$ cat config.mk
export PLATFORM = ihp-sg13g2
export DESIGN_NAME = mc_ctrl
export DESIGN_NICKNAME = d
export VERILOG_FILES = /design/src/rtl/mc_ctrl.sv
export SDC_FILE = /design/constraint.sdc
export NUM_CORES = 1
export LEC_CHECK = 0
export BUFFER_PORTS_ARGS = -buffer_cell sg13g2_buf_2
export CAP_MARGIN = 20
export CORE_AREA = 24 24 87 90
export DETAILED_ROUTE_END_ITERATION = 8
export DIE_AREA = 0 0 111 114
export PLACE_DENSITY = 0.45
export SYNTH_ARGS = -nofsm -noshare
export SYNTH_HDL_FRONTEND = slang
export SYNTH_SLANG_ARGS = --single-unit
$ cat constraint.sdc
create_clock -name clk -period 1.55 [get_ports clk]
set_input_delay 0.0775 -clock clk [delete_from_list [all_inputs] [get_ports clk]]
set_output_delay 0.0775 -clock clk [all_outputs]
set_load 0.02 [all_outputs]
$ cat src/rtl/mc_ctrl.sv
// -----------------------------------------------------------------------------
// mc_ctrl -- multi-cycle control unit for the Lab 3 datapath.
//
// Walks every instruction through IDLE/IF/ID/EXE/MEM/WB. The control outputs
// are decoded combinationally from the state register together with op, funct
// and zero. Because of this, an asynchronous reset clears every output at
// once, without waiting for a clock edge.
//
// Ports:
//   clk       in   system clock, rising edge
//   rst_n     in   asynchronous active-low reset
//   op        in   IR[31:26], held by the IR after IF
//   funct     in   IR[5:0]
//   zero      in   ALU result == 0, only looked at in EXE of beq
//   aluop     out  ALU operation code
//   pcwr      out  PC write enable
//   irwr      out  IR write enable
//   npcop     out  next-PC select: 00 PC+4, 01 branch target, 10 jump target
//   alusrcb   out  ALU B select: 0 rt, 1 extended immediate
//   extop     out  immediate extension: 0 zero-extend, 1 sign-extend
//   memwr     out  data memory write enable
//   regwr     out  register file write enable
//   regdst    out  destination register: 1 rd, 0 rt
//   memtoreg  out  write-back source: 1 memory data, 0 ALU output register
//   retire    out  pulse in the last cycle of each instruction
//   illegal   out  pulse in ID for an unsupported op/funct
//   state     out  current state, for debug
// -----------------------------------------------------------------------------
module mc_ctrl (
   input  logic       clk,
   input  logic       rst_n,
   input  logic [5:0] op,
   input  logic [5:0] funct,
   input  logic       zero,
   output logic [5:0] aluop,
   output logic       pcwr,
   output logic       irwr,
   output logic [1:0] npcop,
   output logic       alusrcb,
   output logic       extop,
   output logic       memwr,
   output logic       regwr,
   output logic       regdst,
   output logic       memtoreg,
   output logic       retire,
   output logic       illegal,
   output logic [2:0] state
);

   // ALU operation encodings, matching the codes the shared ALU decodes.
   localparam logic [5:0] ALU_ADDU = 6'd0;
   localparam logic [5:0] ALU_SUBU = 6'd1;
   localparam logic [5:0] ALU_ADD  = 6'd2;
   localparam logic [5:0] ALU_AND  = 6'd3;
   localparam logic [5:0] ALU_OR   = 6'd4;
   localparam logic [5:0] ALU_SLT  = 6'd5;
   localparam logic [5:0] ALU_LUI  = 6'd6;

   localparam logic [5:0] OP_RTYPE = 6'b000000;
   localparam logic [5:0] OP_ORI   = 6'b001101;
   localparam logic [5:0] OP_ADDIU = 6'b001001;
   localparam logic [5:0] OP_LUI   = 6'b001111;
   localparam logic [5:0] OP_LW    = 6'b100011;
   localparam logic [5:0] OP_SW    = 6'b101011;
   localparam logic [5:0] OP_BEQ   = 6'b000100;
   localparam logic [5:0] OP_J     = 6'b000010;

   localparam logic [5:0] FN_ADDU = 6'b100001;
   localparam logic [5:0] FN_SUBU = 6'b100011;
   localparam logic [5:0] FN_ADD  = 6'b100000;
   localparam logic [5:0] FN_AND  = 6'b100100;
   localparam logic [5:0] FN_OR   = 6'b100101;
   localparam logic [5:0] FN_SLT  = 6'b101010;

   typedef enum logic [2:0] {
      S_IDLE = 3'd0,
      S_IF   = 3'd1,
      S_ID   = 3'd2,
      S_EXE  = 3'd3,
      S_MEM  = 3'd4,
      S_WB   = 3'd5
   } state_t;

   state_t     state_r;
   state_t     next_state_s;
   logic [5:0] r_aluop_s;
   logic       r_ok_s;
   logic       supported_s;

   assign state = state_r;

   // Map R-type funct to an ALU operation and flag unsupported functs.
   always_comb begin
      r_aluop_s = ALU_ADDU;
      r_ok_s    = 1'b1;
      case (funct)
         FN_ADDU: r_aluop_s = ALU_ADDU;
         FN_SUBU: r_aluop_s = ALU_SUBU;
         FN_ADD:  r_aluop_s = ALU_ADD;
         FN_AND:  r_aluop_s = ALU_AND;
         FN_OR:   r_aluop_s = ALU_OR;
         FN_SLT:  r_aluop_s = ALU_SLT;
         default: begin
            r_aluop_s = ALU_ADDU;
            r_ok_s    = 1'b0;
         end
      endcase
   end

   // Decide whether the instruction in the IR is one this unit can sequence.
   always_comb begin
      supported_s = 1'b1;
      case (op)
         OP_RTYPE: supported_s = r_ok_s;
         OP_ORI, OP_ADDIU, OP_LUI, OP_LW, OP_SW, OP_BEQ, OP_J: supported_s = 1'b1;
         default:  supported_s = 1'b0;
      endcase
   end

   // State register; reset returns to IDLE without a clock.
   always_ff @(posedge clk or negedge rst_n) begin
      if (!rst_n) begin
         state_r <= S_IDLE;
      end else begin
         state_r <= next_state_s;
      end
   end

   // Next-state logic and control outputs for the current state.
   always_comb begin
      next_state_s = S_IDLE;
      aluop        = ALU_ADDU;
      pcwr         = 1'b0;
      irwr         = 1'b0;
      npcop        = 2'b00;
      alusrcb      = 1'b0;
      extop        = 1'b0;
      memwr        = 1'b0;
      regwr        = 1'b0;
      regdst       = 1'b0;
      memtoreg     = 1'b0;
      retire       = 1'b0;
      illegal      = 1'b0;
      case (state_r)
         S_IDLE: begin
            next_state_s = S_IF;
         end
         S_IF: begin
            pcwr         = 1'b1;
            irwr         = 1'b1;
            npcop        = 2'b00;
            next_state_s = S_ID;
         end
         S_ID: begin
            if (op == OP_J) begin
               pcwr         = 1'b1;
               npcop        = 2'b10;
               retire       = 1'b1;
               next_state_s = S_IF;
            end else if (!supported_s) begin
               // Retire the bad instruction with no architectural write.
               illegal      = 1'b1;
               retire       = 1'b1;
               next_state_s = S_IF;
            end else begin
               next_state_s = S_EXE;
            end
         end
         S_EXE: begin
            case (op)
               OP_RTYPE: begin
                  aluop        = r_aluop_s;
                  alusrcb      = 1'b0;
                  next_state_s = S_WB;
               end
               OP_ORI: begin
                  aluop        = ALU_OR;
                  alusrcb      = 1'b1;
                  extop        = 1'b0;
                  next_state_s = S_WB;
               end
               OP_ADDIU: begin
                  aluop        = ALU_ADDU;
                  alusrcb      = 1'b1;
                  extop        = 1'b1;
                  next_state_s = S_WB;
               end
               OP_LW, OP_SW: begin
                  aluop        = ALU_ADDU;
                  alusrcb      = 1'b1;
                  extop        = 1'b1;
                  next_state_s = S_MEM;
               end
               OP_LUI: begin
                  aluop        = ALU_LUI;
                  alusrcb      = 1'b1;
                  next_state_s = S_WB;
               end
               OP_BEQ: begin
                  // The branch resolves here; PC is loaded only when equal.
                  aluop        = ALU_SUBU;
                  alusrcb      = 1'b0;
                  npcop        = 2'b01;
                  pcwr         = zero;
                  retire       = 1'b1;
                  next_state_s = S_IF;
               end
               default: begin
                  next_state_s = S_IF;
               end
            endcase
         end
         S_MEM: begin
            if (op == OP_SW) begin
               // Hold the address path so memory sees the same effective address.
               memwr        = 1'b1;
               alusrcb      = 1'b1;
               extop        = 1'b1;
               retire       = 1'b1;
               next_state_s = S_IF;
            end else begin
               next_state_s = S_WB;
            end
         end
         S_WB: begin
            regwr        = 1'b1;
            retire       = 1'b1;
            regdst       = (op == OP_RTYPE);
            memtoreg     = (op == OP_LW);
            next_state_s = S_IF;
         end
         default: begin
            next_state_s = S_IDLE;
         end
      endcase
   end

endmodule

==> out/metrics.csv, run 1 <==
stage;metric;value;unit
drt;drt total wl;2.96;mm
critical_path;crit path DAT;1.13;ns
finish;most frequent cells in the layout;buf_2 (35), inv_1 (13), nor2_1 (9);
outcome;status;complete, no violations;
critical_path;crit-path max FO;5;
clocking;Clock Root Buffer;buf_2;
finish;Filler cells;289;
critical_path;kind of critical path;register to output port;
pwr;LEAKAGE;0.157;uW
floorplan;chip height;114;um
critical_path;CP Launch Type;register;
floorplan;Initial Utilization;25.8;%
pwr;internal power;197;uW
logic_synthesis;largest cells by area after synthesis;dfrbpq_1 (15%), inv_1 (6.7%), nor2_1 (6.7%);
logic_synthesis;Synth Cell Area;980;um^2
timing;max-fanout violation count;0;
clocking;total CTS buffers;3;
logic_synthesis;Synth Warn #;1;
place;HPWL Detailed;2.58;mm
floorplan;chip width;111;um
grt;largest net degree at the start of global routing;9;
drt;Avg WL per Cell;23.5;um
timing;fmax;0.826;GHz
timing;max_slew headroom;92.2;%
grt;initial antenna violation count;0;
clocking;Sink Count;3;
drt;Pre-antenna DRT Iters;2;
clocking;CTS H-tree lvls;1;
timing;max-slew violation count;0;
timing;worst-margin pin slew;0.197;ns
pwr;Switching Fraction;31.7;%
finish;max reg flops;3;
grt;grt total ovfl;0;
place;Post-DP Area;0.00125;mm^2
drt;DRT iter0 DRCs;42;
place;gpl congestion;0.495;
timing;setup TNS;0;ns
clocking;Reg clk slew, reported paths;0.03;ns
timing;period utilization;78.1;%
finish;Post-layout nets;142;
timing;fin crit period;1.21;ns
pwr;Pwr per Cell Area;224;mW/mm^2
clocking;post-CTS setup buffers;0;
floorplan;I/O pin cnt;36;
timing;PnR worst setup slack;0.339;ns
clocking;CTS tree;done;
clocking;worst skew pair latency;0.14;ns
timing;clock skew;0.00282;ns
clocking;Max clock buf depth;2;
finish;post-route cell area;0.00129;mm^2
critical_path;Worst Path Required;1.47;ns
finish;Synth-to-Final Area Change;31.3;%
critical_path;RR Endpoint;state[2];
pwr;Seq pwr share;40.7;%
grt;Total Routing Usage GR;3.40;%
pwr;worst vdd ir;867;uV
finish;final core occ;33.8;%
clocking;number of buffers inserted by hold repair at cts;0;
drt;DRC;0;
logic_synthesis;Main synth FF type;dfrbpq_1;
pwr;combinational share of power;36.9;%
floorplan;die area;0.0127;mm^2
logic_synthesis;Synth cell types;28;
critical_path;Worst R2R Start;state[1];
grt;vias in the first global route;747;
critical_path;crit end category;output port;
critical_path;Reg2Reg Depth;4;
min_path;Hold WC Path Type;primary input to asynchronous set/reset pin;
grt;first-pass GRT wire length;4.69;mm
clocking;Resized cells post-CTS;0;
pwr;clock share of power;22.5;%
logic_synthesis;sequential share of the synthesized area;15.0;%
place;worst slack, placed;0.467;ns
pwr;Tot Pwr;289;uW
logic_synthesis;syn_area_per_cell;10.9;um^2
critical_path;internal reg-to-reg setup slack;0.72;ns
timing;number of setup violations in the final report;0;
drt;DR vias;648;
drt;Final ANT Viol Nets;0;
floorplan;row count;16;
floorplan;tapcell count;0;
floorplan;area of the core;0.00380;mm^2
place;Port Buffer Count;32;
logic_synthesis;post-synthesis instance total;90;
timing;final hold vios;0;
drt;Vias/cell;5.14;
logic_synthesis;Yosys top cell area share;15.0;%
pwr;switching pwr;91.4;uW
finish;most common cell after layout, fill and taps aside;buf_2;
flow_run;max cap viols;0;
finish;fraction of layout cells with a size suffix above 1;32.5;%
finish;antenna cells;0;
logic_synthesis;area leader, netlist;dfrbpq_1;
logic_synthesis;synthesis-stage register bit count;3;
timing;unrepaired setup endpoints after global routing;no;
## critical path, cell delays in order, from the launching register on
cell and delay (ns):
dfrbpq_1 0.21, nor2b_1 0.14, nand4_1 0.18, nor4_2 0.17, inv_1 0.08, o21ai_1 0.09, buf_2 0.12
## power by group through the flow
stage / combinational, uW / sequential, uW / clock, uW
5_1_grt: 121 / 119 / 73.6
2_1_floorplan: 61.0 / 121 / 0
3_5_place_dp: 107 / 118 / 0
3_3_place_gp: 108 / 118 / 0
6_report: 106 / 117 / 64.9
4_1_cts: 108 / 117 / 66.6
## stage by stage
stage,cells,hold WS (ns)
2_1_floorplan,92,0.175
4_1_cts,126,0.122
6_report,126,0.124
3_3_place_gp,122,0.268
3_5_place_dp,122,0.265
5_1_grt,126,0.112
## worst max-delay path by stage
stage                        start      to  slack, ns  depth (start not counted)
after floorplan           state[0]    pcwr       0.38                          5
after global placement       op[1]  retire       0.47                          8
after detailed placement  state[0]    pcwr       0.47                          6
after CTS                 state[0]    pcwr       0.31                          6
after global routing      state[0]    pcwr       0.18                          6
final                     state[0]    pcwr       0.34                          6
## layer usage
metal	track usage (%)	wire length [um]
Metal5	0	0
Metal4	0	0
Metal3	5.71	1350
Metal2	8.21	1610
## synth_stat cells, drive strengths merged (2+ instances only)
master / instances
inv: 12
nor2: 9
nand2b: 7
nor2b: 7
o21ai: 6
nand2: 5
nor4: 5
or2: 5
a21oi: 4
buf: 4
a21o: 3
dfrbpq: 3
nor3: 3
a22oi: 2
and2: 2
nand3: 2
nand4: 2
or3: 2
or4: 2
## cells by family (layout without fill, tap and decap cells)
kind of cell              count (synthesis)  in the layout  share of synthesized area (%)
DFF                                       3              3                           15.0
and+or+nand+nor                          52             52                           52.8
xor gates and xnor gates                  1              1                           1.48
muxes                                     1              1                           1.85
buffers and inverters                    16             50                           11.3
AOI/OAI and AO/OA                        16             16                           16.8
other                                     1              3                          0.741
## final cells by class
| type | instances | area, um^2 | area share (%) |
|---|---|---|---|
| Clock buffer | 3 | 27.2 | 2.12 |
| Clock inverter | 1 | 5.44 | 0.423 |
| Inverter | 12 | 65.3 | 5.08 |
| Multi-Input combinational cell | 70 | 715 | 55.6 |
| Sequential cell | 3 | 147 | 11.4 |
| Tie cell | 3 | 21.8 | 1.69 |
| Timing Repair Buffer | 34 | 305 | 23.7 |
No activity file was read; power rests on OpenSTA's default activity.
==> inputs of run 2 (changes only) <==
==> constraint.sdc (replaced) <==
create_clock -name clk -period 1.15 [get_ports clk]
set_input_delay 0.0575 -clock clk [delete_from_list [all_inputs] [get_ports clk]]
set_output_delay 0.0575 -clock clk [all_outputs]
set_load 0.02 [all_outputs]
==> out/metrics.csv, run 2 (synthesis gave the netlist of run 1 again) <==
stage;metric;value;unit
critical_path;crit end category;output port;
clocking;total CTS buffers;3;
drt;Pre-antenna DRT Iters;4;
timing;number of setup violations in the final report;0;
timing;final hold vios;0;
clocking;worst skew pair latency;0.14;ns
clocking;Clock Root Buffer;buf_2;
critical_path;critical path's largest stage delay;0.18;ns
clocking;Sink Count;3;
timing;fin crit period;1.12;ns
place;HPWL Detailed;2.62;mm
timing;worst-margin pin slew;0.189;ns
timing;period utilization;97.4;%
drt;DRT iter0 DRCs;53;
floorplan;row count;16;
finish;most frequent cells in the layout;buf_2 (34), inv_1 (13), nor2_1 (9), buf_1 (9);
clocking;CTS tree;done;
drt;Final ANT Viol Nets;0;
drt;DRC;0;
finish;Synth-to-Final Area Change;39.6;%
finish;antenna cells;0;
clocking;Max clock buf depth;2;
finish;Filler cells;292;
timing;max_slew headroom;92.4;%
place;gpl congestion;0.511;
floorplan;Initial Utilization;25.8;%
min_path;Hold WC Path Type;primary input to asynchronous set/reset pin;
finish;fraction of layout cells with a size suffix above 1;35.3;%
finish;most common cell after layout, fill and taps aside;buf_2;
grt;largest net degree at the start of global routing;9;
critical_path;buffers and inverters on the worst path;2;
critical_path;internal reg-to-reg setup slack;0.40;ns
critical_path;kind of critical path;register to output port;
drt;drt total wl;3.11;mm
critical_path;Worst Path Required;1.09;ns
clocking;CTS H-tree lvls;1;
pwr;Tot Pwr;402;uW
grt;initial antenna violation count;0;
critical_path;crit-path cells;nor2b_2, nand4_1, nor4_2, inv_1, o21ai_1, buf_2;
place;worst slack, placed;0.0605;ns
pwr;LEAKAGE;0.151;uW
floorplan;I/O pin cnt;36;
finish;max reg flops;3;
timing;PnR worst setup slack;0.0296;ns
critical_path;delay-heaviest family, CP;simple AND/OR/NAND/NOR gates;
timing;clock skew;0.00217;ns
critical_path;CP max stage cell;dfrbpq_2;
grt;vias in the first global route;706;
grt;grt total ovfl;0;
grt;first-pass GRT wire length;4.69;mm
drt;Vias/cell;5.05;
timing;max-fanout violation count;0;
floorplan;chip width;111;um
floorplan;area of the core;0.00380;mm^2
floorplan;die area;0.0127;mm^2
outcome;status;complete, no violations;
critical_path;CP Launch Type;register;
grt;Total Routing Usage GR;3.44;%
floorplan;tapcell count;0;
drt;Avg WL per Cell;23.4;um
finish;Post-layout nets;149;
critical_path;crit path DAT;1.06;ns
timing;unrepaired setup endpoints after global routing;yes;
flow_run;max cap viols;0;
place;Port Buffer Count;32;
pwr;Pwr per Cell Area;294;mW/mm^2
drt;DR vias;671;
pwr;worst vdd ir;851;uV
floorplan;chip height;114;um
timing;fmax;0.893;GHz
timing;max-slew violation count;0;
critical_path;crit-path max FO;3;
clocking;Reg clk slew, reported paths;0.03;ns
[run 2: metal layers]
| metal | part of all wire [%] | global-route usage, % | vias to the layer above | wire, um |
|---|---|---|---|---|
| Metal5 | 0 | 0 | - | 0 |
| Metal4 | 0.48 | 0 | 0 | 15 |
| Metal3 | 43 | 5.12 | 4 | 1320 |
| Metal2 | 57 | 9.22 | 279 | 1770 |
| Metal1 | - | - | 388 | - |
[run 2: power breakdown]
group	switching, uW	total [uW]	internal [uW]
clock network	34.2	87.8	53.4
logic	85.7	154	67.9
registers	5.90	161	155
[run 2: through the flow]
| step | utilization [%] | hold WS [ns] | setup TNS [ns] | cells | area (um^2) |
|---|---|---|---|---|---|
| floorplan | - | 0.155 | 0 | 92 | 996 |
| global placement | 33.2 | 0.244 | 0 | 123 | 1260 |
| detailed placement | 33.2 | 0.244 | 0 | 123 | 1260 |
| CTS | 35.1 | 0.102 | 0 | 132 | 1340 |
| global route | 36.0 | 0.0962 | -0.196 | 133 | 1370 |
| finish | 36.0 | 0.102 | 0 | 133 | 1370 |
[run 2: worst paths after layout]
path	depth (start not counted)	end	start
setup / recovery	6	pcwr	state[0]
hold / removal	1	state[0]	rst_n
setup reg to reg	4	state[1]	state[1]
hold reg to reg	1	state[0]	state[2]
max in group asynchronous	1	state[1]	rst_n
min in group clk	4	state[1]	op[4]
[run 2: worst reg2reg max path, stage delays in order (launching register included)]
cell and delay [ns]:
dfrbpq_2 0.21, nor2b_2 0.13, nand2_1 0.10, nand2b_1 0.10, o21ai_1 0.09
[run 2: cell type report]
| class | instances | area, um^2 | share of cell area (%) |
|---|---|---|---|
| tie cells | 3 | 21.8 | 1.59 |
| repair buffers | 41 | 370 | 27.1 |
| clock buffers | 3 | 27.2 | 1.99 |
| clock inverters | 1 | 5.44 | 0.398 |
| multi-input cells | 70 | 726 | 53.1 |
| inverters | 12 | 65.3 | 4.77 |
| flip-flops and latches | 3 | 152 | 11.1 |
[run 2: what timing repair did]
action,in CTS,in global routing
setup endpoints to repair,3,7
setup buffers,5,2
resized for setup,1,5
cloned,0,0
pin swaps,2,0
hold buffers,0,0
